File: src/rtl/irq_ctrl.sv
// Priority interrupt controller: MASK/PEND/EDGE registers feeding a REQ/SERVICE handshake with the PC.
// irq is raised one cycle after a qualifying cycle; the request holds through stall and is never preempted.
module irq_ctrl (
  input  logic        clk,
  input  logic        reset,
  input  logic [7:0]  irq_src,
  input  logic [31:0] ia,
  input  logic        stall,
  input  logic        wr_en,
  input  logic [1:0]  wr_addr,
  input  logic [31:0] wr_data,
  input  logic [1:0]  rd_addr,
  output logic [31:0] rd_data,
  output logic        irq,
  output logic [2:0]  irq_id,
  output logic        in_service
);

  typedef enum logic [1:0] {
    IDLE    = 2'd0,
    REQ     = 2'd1,
    SERVICE = 2'd2
  } state_t;

  localparam logic [31:0] VECTOR = 32'h8000_0008;

  state_t     state, state_nxt;
  logic [2:0] id_nxt;
  logic [2:0] win;
  logic [7:0] mask_r, edge_r, pend_edge, src_q;
  logic [7:0] src_rise, pend_clr, pend, active;
  logic       unused_bits;

  assign unused_bits = ^wr_data[31:8];

  assign src_rise = irq_src & ~src_q;
  assign pend_clr = (wr_en && wr_addr == 2'd1) ? wr_data[7:0] : 8'h00;
  // Level-mode bits mirror the sampled source; only edge-mode bits hold sticky state.
  assign pend     = (edge_r & pend_edge) | (~edge_r & src_q);
  assign active   = pend & mask_r;

  always_ff @(posedge clk or posedge reset) begin
    if (reset) begin
      src_q     <= 8'h00;
      mask_r    <= 8'h00;
      edge_r    <= 8'h00;
      pend_edge <= 8'h00;
      state     <= IDLE;
      irq_id    <= 3'd0;
    end else begin
      src_q <= irq_src;
      if (wr_en && wr_addr == 2'd0) mask_r <= wr_data[7:0];
      if (wr_en && wr_addr == 2'd2) edge_r <= wr_data[7:0];
      // A rising edge beats a same-cycle software clear.
      pend_edge <= edge_r & (src_rise | (pend_edge & ~pend_clr));
      state     <= state_nxt;
      irq_id    <= id_nxt;
    end
  end

  always_comb begin
    win = 3'd0;
    for (int i = 7; i >= 0; i--) begin
      if (active[i]) win = 3'(i);
    end
  end

  always_comb begin
    state_nxt = state;
    id_nxt    = irq_id;
    case (state)
      IDLE: begin
        if (active != 8'h00 && !ia[31]) begin
          state_nxt = REQ;
          id_nxt    = win;
        end
      end
      REQ: begin
        if (ia == VECTOR)          state_nxt = SERVICE;
        else if (stall)            state_nxt = REQ;
        else if (!active[irq_id])  state_nxt = IDLE;
        else if (ia[31])           state_nxt = IDLE;
      end
      SERVICE: begin
        if (!ia[31]) state_nxt = IDLE;
      end
      default: state_nxt = IDLE;
    endcase
  end

  assign irq        = (state == REQ);
  assign in_service = (state == SERVICE);

  always_comb begin
    rd_data = 32'h0;
    case (rd_addr)
      2'd0: rd_data = {24'h0, mask_r};
      2'd1: rd_data = {24'h0, pend};
      2'd2: rd_data = {24'h0, edge_r};
      2'd3: rd_data = {26'h0, state, in_service, irq_id};
      default: rd_data = 32'h0;
    endcase
  end

endmodule

File: config.mk
export PLATFORM = ihp-sg13g2
export DESIGN_NAME = irq_ctrl
export DESIGN_NICKNAME = d
export VERILOG_FILES = /design/src/rtl/irq_ctrl.sv
export SDC_FILE = /design/constraint.sdc
export NUM_CORES = 1
export LEC_CHECK = 0
export BUFFER_PORTS_ARGS = -buffer_cell sg13g2_buf_2
export CORE_MARGIN = 35
export CORE_UTILIZATION = 44
export DETAILED_ROUTE_END_ITERATION = 12
export PLACE_DENSITY = 0.85
export SLEW_MARGIN = 10
export SYNTH_ARGS = -nofsm -noshare
export SYNTH_HDL_FRONTEND = slang
export SYNTH_SLANG_ARGS = --single-unit
File: constraint.sdc
create_clock -name clk -period 3.3 [get_ports clk]
set_input_delay 0.66 -clock clk [delete_from_list [all_inputs] [get_ports clk]]
set_output_delay 0.66 -clock clk [all_outputs]
set_load 0.03 [all_outputs]
Word level (Yosys, flattened, before mapping)
Cells that the tools add are included.

Flip-flop bits (word level): 37. Input bits: 80. Output and inout bits: 37. Logic and storage cells: 59.

$lt $le $gt $ge: 1. Eq/ne operators: 11. Muxes and demuxes: 19. Bitwise operators: 11. Reductions and logical operators: 11.

Operator list (count): $pmux 32 s4 (1); $and 8x8->8 (6); $eq 32x32->1 const B (1); $mux 3 (8); $not 8->8 (3); $or 8x8->8 (2); $mux 2 (6); $eq 2x2->1 const B (4); $mux 8 (1); $reduce_bool 8->1 (1); $eq 2x1->1 const B (3); $logic_not 2->1 (3); $pmux 2 s3 (1); $ne 5x5->1 const B (1); $logic_and 1x1->1 (4); $lt 3x4->1 const B (1); $ne 2x2->1 const B (2); $bmux 1 s3 (1); $reduce_and 3->1 (1); $reduce_and 2->1 (1); $logic_not 1->1 (1); $mux 1 (1).

Logic depth before layout (Yosys ltp)
Gate-level depths: netlist (run 1).

Depth in word-level cells: 12. Gate-level depth with buffers: 6. Gate-level depth less buffers: 6.

Worst setup path after synthesis (run 1)
Ideal clock, no wire load.

Kind: input port to output port. From: input port rd_addr[1]. To: output port rd_data[7]. Arrival time: 1.279 ns. Data required time: 2.640 ns. Setup slack: 1.361 ns. Cell stages on the path: 3. Buffers on the path: 1. Cells stage by stage: buf_1 nor3_1 nor3_1.

Cells in the longest elaborated chain, start to end: 2. Elaborated cells between the ends (all ways): 5. Those cells by class: eq/ne: 3; mux: 1; reduce/logical: 1.

RTL lines: from (decl) (line 12) `input logic [1:0] rd_addr,`; $eq 2x2->1, or another cell as far along (line 96) `case (rd_addr)`; $pmux 32 s4 (*) (line 96); to (decl) (line 13) `output logic [31:0] rd_data,`.

Every way passes the cells marked *; elsewhere a longest branch is shown, timed or not. The select of a mux whose other input is x is not followed.

Worst setup path after layout (run 1)
Same ends and word-level chain as after synthesis.

==> results of run 1 <==
## power by group
part | internal [uW] | switching, uW
Clock | 102 | 97.8
Sequential | 699 | 53.2
Combinational | 157 | 157
Total | 959 | 308
## registers in the layout, indices dropped and copies added (netlist names)
name,count
state,2
edge_r,8
pend_edge,8
mask_r,8
irq_id,3
src_q,8
## final cells by class
| type | count | area, sq um | area share |
|---|---|---|---|
| clock inverter | 3 | 16.3 | 0.00364 |
| inverter | 13 | 70.8 | 0.0158 |
| sequential | 37 | 1810 | 0.404 |
| timing repair buffer | 75 | 668 | 0.149 |
| tie | 24 | 174 | 0.0388 |
| clock buffer | 9 | 131 | 0.0291 |
| multi-input combinational | 124 | 1610 | 0.360 |
## layer usage
| metal | vias up | GRT usage | wire [microns] |
|---|---|---|---|
| Metal1 | 866 | - | - |
| Metal3 | 16 | 0.0788 | 4350 |
| Metal4 | 0 | 0 | 69 |
| Metal2 | 659 | 0.104 | 4510 |
| Metal5 | - | 0 | 0 |
## worst max-delay path by stage
| stage | start | end | slack, ns |
|---|---|---|---|
| 3_3_place_gp | rd_addr[1] | rd_data[7] | 1.20 |
| 6_report | rd_addr[1] | rd_data[7] | 1.20 |
| 2_1_floorplan | rd_addr[1] | rd_data[7] | 1.36 |
| 5_1_grt | rd_addr[1] | rd_data[7] | 1.12 |
| 4_1_cts | rd_addr[1] | rd_data[7] | 1.18 |
| 3_5_place_dp | rd_addr[1] | rd_data[7] | 1.18 |
## through the flow
step | util | setup slack (ns) | power (uW) | area, sq um | instances
finish | 0.563 | 1.20 | 1270 | 4490 | 285
global route | 0.563 | 1.12 | 1320 | 4490 | 285
CTS | 0.563 | 1.18 | 1270 | 4490 | 285
detailed placement | 0.545 | 1.18 | 1070 | 4340 | 273
global placement | 0.545 | 1.20 | 1060 | 4340 | 273
floorplan | - | 1.36 | 972 | 3870 | 225
## cell usage in the layout, fill, tap and decap left out, types with 4 or more instances in the layout
master | netlist | routed
buf_2 | 0 | 68
dfrbpq_1 | 37 | 37
mux2_1 | 24 | 24
tielo | 1 | 24
nand2_1 | 19 | 19
inv_1 | 13 | 16
nor2b_1 | 15 | 15
a22oi_1 | 10 | 10
buf_4 | 0 | 9
nor4_1 | 7 | 7
buf_1 | 27 | 7
mux2_2 | 6 | 6
mux4_1 | 6 | 6
o21ai_1 | 6 | 6
nor3_1 | 5 | 5
a21oi_1 | 4 | 4
nand2b_1 | 4 | 4
## critical path, cell delays in order
cell and delay, ns:
buf_2 0.07, buf_1 0.25, nand2b_1 0.14, nand3_1 0.08, o21ai_1 0.05, nor3_1 0.06, buf_2 0.12
## cells by family (layout without fill, tap and decap cells)
| group | after synthesis | in the layout | synth area share |
|---|---|---|---|
| AND/OR/NAND/NOR | 66 | 66 | 0.163 |
| buffers and inverters | 40 | 100 | 0.0721 |
| flip-flops | 37 | 37 | 0.490 |
| multiplexers | 36 | 36 | 0.212 |
| AO/OA/AOI/OAI | 22 | 22 | 0.0617 |
| other | 1 | 24 | 0.00196 |
==> flow_summary.ini, run 1 <==
[floorplanning]
tapCellCount = 0
chipWidth_microns = 162
start_util = 0.464
pin_count = 117
coreArea_sq_mm = 0.00797
rows = 23
dieArea_sq_mm = 0.0262
die_h_microns = 162

[timing]
slew_violations = 0
drv_fanout = 0
finalClockSkew_ns = 0.00397
max_freq_ghz = 0.477
final.setup.tns_ns = 0
grt_setup_unrepaired = false
fin_crit_sh = 0.636
slew-limit-headroom = 0.794
setup_viol = 0
finalHoldWorstSlack_ns = 0.309
hold_viol_final = 0
layout_min_cycle_time_ns = 2.10
worst_pin_slew_ns = 0.517

[cells_and_area]
drive_gt1_frac = 0.309
synthToLayoutAreaGrowth_pct = 21.2
nFillCells = 453
nets = 364
diodes = 0

[critical_path]
r2r-end = irq_id[0]
regToRegSetupSlack_ns = 2.06
startpoint_type = primary input
cp_max_fo = 8
path_class = primary input to primary output
timing.rr.start = edge_r[2]
crit_arrival_ns = 1.44
required_ns = 2.64
cp-end-kind = primary output
reg2reg_depth = 6

[logic_synthesis]
synth.avg_cell_area_sq_um = 18.3
ys_seq_elements = 37
synth_area_sq_mm = 0.00370
synth.top_cell.area_share = 0.490
ys.flop_type = dfrbpq_1
yosysWarnings = 1
yosysTopAreaCell = dfrbpq_1
synth.most_common_cell = dfrbpq_1
syn_inst = 202
yosys-top-cells-count = dfrbpq_1 (37), buf_1 (27), mux2_1 (24)
synth.area.top_cells = dfrbpq_1 (49%), mux2_1 (12%), mux4_1 (6.2%)
synth.distinct_cells = 24
ys_seq_area_frac = 0.490

[grt]
grt_pass1_wl_mm = 12.4
grt_max_degree = 9
overflow = 0
grt_use_total = 0.0452
antenna_found_initial = 0
grt_pass1_vias = 1630

[clocking]
cts_hold_buffers = 0
worstSkewPairLatency_ns = 0.23
clock_sinks = 37
htree_levels = 3
cts_tree = done
clk_pin_slew_ns = 0.04
cts_setup_buffers = 0
cts_max_path_buffers = 2
cts_root_buffer = buf_4
cts_resized = 0
cts_inserted_buffers = 9

[worst_hold_path]
min_path_cells = 2
min_from = pend_edge[6]
holdPathEnd = pend_edge[6]
hold_class = flip-flop to flip-flop

[power_and_ir_drop]
leakagePower_uw = 0.240
power_density_mw_per_mm2 = 282
vdd_drop_max_mv = 3.62

[route]
first_pass_iters = 4
drc = 0
dr_total_vias = 1541
antenna_left = 0
drtIter0Drc = 57
wl_per_cell_microns = 31.3
routed_wl_mm = 8.93
viasPerCell = 5.41

[placed_design]
dp_hpwl_mm = 7.75
portBuffers = 68
gp_congestion = 0.599

[outcome]
status = completed

[flow_run]
maxCapViolations = 0
No activity file was read; power rests on OpenSTA's default activity.
==> run 2, diff against run 1 <==
--- a/config.mk
+++ b/config.mk
@@ -7,9 +7,9 @@
 export LEC_CHECK = 0
 export BUFFER_PORTS_ARGS = -buffer_cell sg13g2_buf_2
 export CORE_MARGIN = 35
-export CORE_UTILIZATION = 44
+export CORE_UTILIZATION = 43
 export DETAILED_ROUTE_END_ITERATION = 12
-export PLACE_DENSITY = 0.85
+export PLACE_DENSITY = 0.86
 export SLEW_MARGIN = 10
 export SYNTH_ARGS = -nofsm -noshare
 export SYNTH_HDL_FRONTEND = slang
==> constraint.sdc (replaced) <==
create_clock -name clk -period 1.8 [get_ports clk]
set_input_delay 0.36 -clock clk [delete_from_list [all_inputs] [get_ports clk]]
set_output_delay 0.36 -clock clk [all_outputs]
set_load 0.03 [all_outputs]
==> run 2 against run 1 <==
Final area is 0.36% higher. Largest cell class unchanged. Via count is 4.9% higher. Utilization decreased by 0.38 points. Non-clock buffer count increased by 1. Global-route usage increased by 0.15 points. Critical endpoint is now rd_data[4]. Clock-buffer cell count is the same. Clock power grew 84%. Clock skew is 0.00054 ns higher. Critical path depth shrank 3. Power up 84%. Die area up 1.3%. Setup slack got worse by 0.78 ns.
==> flow_summary.ini, run 2 (same netlist as run 1, synthesis figures left out) <==
[clocking]
cts_max_path_buffers = 2
clock_sinks = 37
cts_hold_buffers = 0
cts_tree = done
cts_root_buffer = buf_4
cts_setup_buffers = 0
clk_pin_slew_ns = 0.04
htree_levels = 3
cts_resized = 0
cts_inserted_buffers = 9
worstSkewPairLatency_ns = 0.23

[timing]
drv_fanout = 0
setup_viol = 0
grt_setup_unrepaired = false
finalClockSkew_ns = 0.00451
fin_crit_sh = 0.767
worst_pin_slew_ns = 0.402
hold_viol_final = 0
slew_violations = 0
layout_min_cycle_time_ns = 1.38
max_freq_ghz = 0.724
slew-limit-headroom = 0.840
final.setup.tns_ns = 0
finalHoldWorstSlack_ns = 0.224

[critical_path]
cp-end-kind = primary output
startpoint_type = primary input
max_stage_delay_ns = 0.26
cp_cell_sequence = buf_2 > buf_2 > mux4_1 > buf_2
cp_max_fo = 6
required_ns = 1.44
slowest_stage = mux4_1
path_class = primary input to primary output
critPathTopFamily = buffers and inverters
cp.buffers_inverters = 3
crit_arrival_ns = 1.02
path_common_cell = buf_2

[floorplanning]
rows = 23
die_h_microns = 163
start_util = 0.460
tapCellCount = 0
pin_count = 117
dieArea_sq_mm = 0.0265
coreArea_sq_mm = 0.00805
chipWidth_microns = 163

[placed_design]
place_inst = 274
dp_hpwl_mm = 8.06
placed_area_sq_mm = 0.00436
portBuffers = 68
gp_congestion = 0.629

[route]
drtIter0Drc = 77
viasPerCell = 5.65
routed_wl_mm = 9.26
dr_total_vias = 1616
wl_per_cell_microns = 32.4
drc = 0
first_pass_iters = 4
metal4_length_microns = 102
wl_metal2_mm = 4.39
wl_metal3_mm = 4.77
antenna_left = 0

[cells_and_area]
stdcell_count = 286
diodes = 0
stdcell_area_sq_mm = 0.00450
nets = 365
layout_commonest_cell = buf_2
layout_common_cells = buf_2 (73), dfrbpq_1 (37), mux2_1 (24), tielo (24), nand2_1 (19)
drive_gt1_frac = 0.325
synthToLayoutAreaGrowth_pct = 21.7

[power_and_ir_drop]
leakagePower_uw = 0.244
power_density_mw_per_mm2 = 516
vdd_drop_max_mv = 8.93

[flow_run]
maxCapViolations = 0

[grt]
antenna_found_initial = 0
grt_max_degree = 9
grt_pass1_wl_mm = 13.0
overflow = 0
grt_use_total = 0.0467
grt_pass1_vias = 1659

[outcome]
status = completed

[worst_hold_path]
hold_class = primary input to flip-flop
run 2: layout make-up:
class,instances,area [sq um]
Inverter,13,70.8
Clock buffer,9,131
Fill cell,450,3550
Sequential cell,37,1810
Timing Repair Buffer,76,684
Tie cell,24,174
Multi-Input combinational cell,124,1610
Clock inverter,3,16.3
run 2: metrics by stage:
stage / utilization / power [uW] / setup slack (ns)
finish: 0.559 / 2330 / 0.419
global route: 0.559 / 2430 / 0.372
CTS: 0.559 / 2340 / 0.396
detailed placement: 0.541 / 1970 / 0.396
global placement: 0.541 / 1950 / 0.402
floorplan: - / 1780 / 0.461
run 2: final timing paths:
path | slack, ns | cells past startpoint | from | endpoint
max | 0.42 | 4 | rd_addr[1] | rd_data[4]
min | 0.22 | 1 | irq_src[2] | src_q[2]
max reg2reg | 0.55 | 6 | edge_r[2] | irq_id[0]
min reg2reg | 0.31 | 2 | pend_edge[0] | pend_edge[0]
max in group asynchronous | 0.89 | 4 | reset | src_q[0]
min in group asynchronous | 0.45 | 2 | reset | src_q[4]
run 2: worst register-to-register path, stage by stage, from the launching register on:
cell      delay (ns)
dfrbpq_1        0.22
mux2_2          0.21
nand2_2         0.06
and2_1          0.10
nand3_1         0.12
o21ai_1         0.22
mux2_1          0.20
run 2: power breakdown:
group	switching [uW]	internal, uW
sequential	99.6	1280
clock	180	188
combinational	288	289
total	567	1760
run 2: routing by layer:
| layer | vias up | GRT usage | part of all wire |
|---|---|---|---|
| Metal3 | 20 | 0.0854 | 0.51 |
| Metal1 | 867 | - | - |
| Metal4 | 0 | 0 | 0.011 |
| Metal2 | 729 | 0.103 | 0.47 |
| Metal5 | - | 0 | 0 |
==> run 3, diff against run 2 <==
--- a/config.mk
+++ b/config.mk
@@ -7,9 +7,9 @@
 export LEC_CHECK = 0
 export BUFFER_PORTS_ARGS = -buffer_cell sg13g2_buf_2
 export CORE_MARGIN = 35
-export CORE_UTILIZATION = 43
+export CORE_UTILIZATION = 44
 export DETAILED_ROUTE_END_ITERATION = 12
-export PLACE_DENSITY = 0.86
+export PLACE_DENSITY = 0.85
 export SLEW_MARGIN = 10
 export SYNTH_ARGS = -nofsm -noshare
 export SYNTH_HDL_FRONTEND = slang
==> constraint.sdc (replaced) <==
create_clock -name clk -period 1.35 [get_ports clk]
set_input_delay 0.27 -clock clk [delete_from_list [all_inputs] [get_ports clk]]
set_output_delay 0.27 -clock clk [all_outputs]
set_load 0.03 [all_outputs]
==> run 3 against run 2 <==
Global-route usage grew 0.058 points. Sequential power grew 33%. Critical path type is now flip-flop to primary output. Die area shrank 1.3%. Setup slack lost 0.30 ns. Register-to-register slack lost 0.42 ns. Highest routed layer unchanged. Clock power grew 31%. Clock-buffer cell count is the same. Non-clock buffer count grew 5. Clock skew is essentially flat. Critical path depth shrank 1. Routed wire length grew 0.23%.
==> flow_summary.ini, run 3 (same netlist as run 1, synthesis figures left out) <==
[outcome]
status = completed

[route]
wl_metal2_mm = 4.76
antenna_left = 0
drtIter0Drc = 81
routed_wl_mm = 9.28
viasPerCell = 5.45
wl_per_cell_microns = 31.9
wl_metal3_mm = 4.38
metal4_length_microns = 137
dr_total_vias = 1587
drc = 0
first_pass_iters = 4

[clocking]
cts_tree = done
htree_levels = 3
cts_inserted_buffers = 9
cts_max_path_buffers = 2
cts_root_buffer = buf_4
cts_hold_buffers = 0
clk_pin_slew_ns = 0.04
clock_sinks = 37
worstSkewPairLatency_ns = 0.22

[timing]
final.setup.tns_ns = 0
finalHoldWorstSlack_ns = 0.138
hold_viol_final = 0
finalClockSkew_ns = 0.00460
setup_viol = 0
slew_violations = 0
layout_min_cycle_time_ns = 1.23
fin_crit_sh = 0.911
max_freq_ghz = 0.813
slew-limit-headroom = 0.792
worst_pin_slew_ns = 0.520
fin_ws_ns = 0.120
drv_fanout = 0
grt_setup_unrepaired = false

[cells_and_area]
nFillCells = 437
diodes = 0
nets = 370
drive_gt1_frac = 0.320
layout_common_cells = buf_2 (69), dfrbpq_1 (37), mux2_1 (24), tielo (24), nand2_1 (19)
stdcell_count = 291
layout_commonest_cell = buf_2
final_util = 0.574
synthToLayoutAreaGrowth_pct = 23.6

[worst_hold_path]
min_from = irq_src[4]
min_path_cells = 1
hold_class = primary input to flip-flop
holdPathEnd = src_q[4]

[flow_run]
maxCapViolations = 0

[grt]
antenna_found_initial = 0
grt_pass1_vias = 1670
grt_util_metal2 = 0.112
grt_pass1_wl_mm = 12.9
top_usage_layer = Metal2
gr-usage-metal4 = 0
grt_max_degree = 9
overflow = 0
metal3_usage = 0.0806
grt_use_total = 0.0473

[critical_path]
reg2reg_depth = 6
crit_arrival_ns = 0.96
required_ns = 1.08
cp_max_fo = 4
path_class = flip-flop to primary output
r2r-end = irq_id[0]
startpoint_type = flip-flop
timing.rr.start = edge_r[7]
regToRegSetupSlack_ns = 0.13
cp-end-kind = primary output

[floorplanning]
coreArea_sq_mm = 0.00797
rows = 23
pin_count = 117
dieArea_sq_mm = 0.0262
chipWidth_microns = 162
die_h_microns = 162
start_util = 0.464
tapCellCount = 0

[power_and_ir_drop]
leakagePower_uw = 0.238
power_density_mw_per_mm2 = 679
vdd_drop_max_mv = 6.72

[placed_design]
place_inst = 279
dp_hpwl_mm = 8.02
gp_congestion = 0.609
portBuffers = 68
place_ws_ns = 0.125
==> run 3: cell types whose count changed in the layout (fill, tap and decap cells not counted), sizes merged <==
cell	before	now
buf	85	90
==> run 3: worst max-delay path by stage <==
stage | startpoint | to | cells past startpoint
2_1_floorplan | rd_addr[1] | rd_data[7] | 3
3_3_place_gp | wr_addr[0] | edge_r[2] | 4
3_5_place_dp | wr_addr[0] | edge_r[2] | 4
4_1_cts | state[1] | rd_data[3] | 3
5_1_grt | edge_r[7] | irq_id[1] | 6
6_report | edge_r[0] | rd_data[0] | 3
==> run 3: power by group <==
group / internal, uW / switching [uW]
logic: 392 / 388
clock network: 250 / 233
registers: 1710 / 134
total: 2350 / 754
==> run 3: final cells by class <==
type,count,area [sq um],share of cell area
Sequential cell,37,1810,0.396
Multi-Input combinational cell,124,1620,0.354
Timing Repair Buffer,81,753,0.165
Tie cell,24,174,0.0381
Clock buffer,9,131,0.0285
Inverter,13,70.8,0.0155
Clock inverter,3,16.3,0.00357
==> run 3: per-layer routing <==
metal | share of wire | vias up
Metal5 | 0 | -
Metal1 | - | 879
Metal3 | 0.47 | 27
Metal2 | 0.51 | 681
Metal4 | 0.015 | 0
==> run 3: what timing repair did <==
| item | CTS | global route |
|---|---|---|
| setup buffers | 0 | 0 |
| gates resized for setup | 0 | 1 |
| setup endpoints to repair | 0 | 1 |
==> run 3: critical path, cell delays in order, from the launching register on <==
cell	delay (ns)
dfrbpq_1	0.21
mux2_2	0.22
mux4_1	0.19
buf_2	0.12
==> run 3: through the flow <==
stage / instance area [sq um] / power, uW
floorplan: 3870 / 2380
global route: 4580 / 3240
detailed placement: 4430 / 2640
global placement: 4430 / 2610
CTS: 4570 / 3120
finish: 4580 / 3110
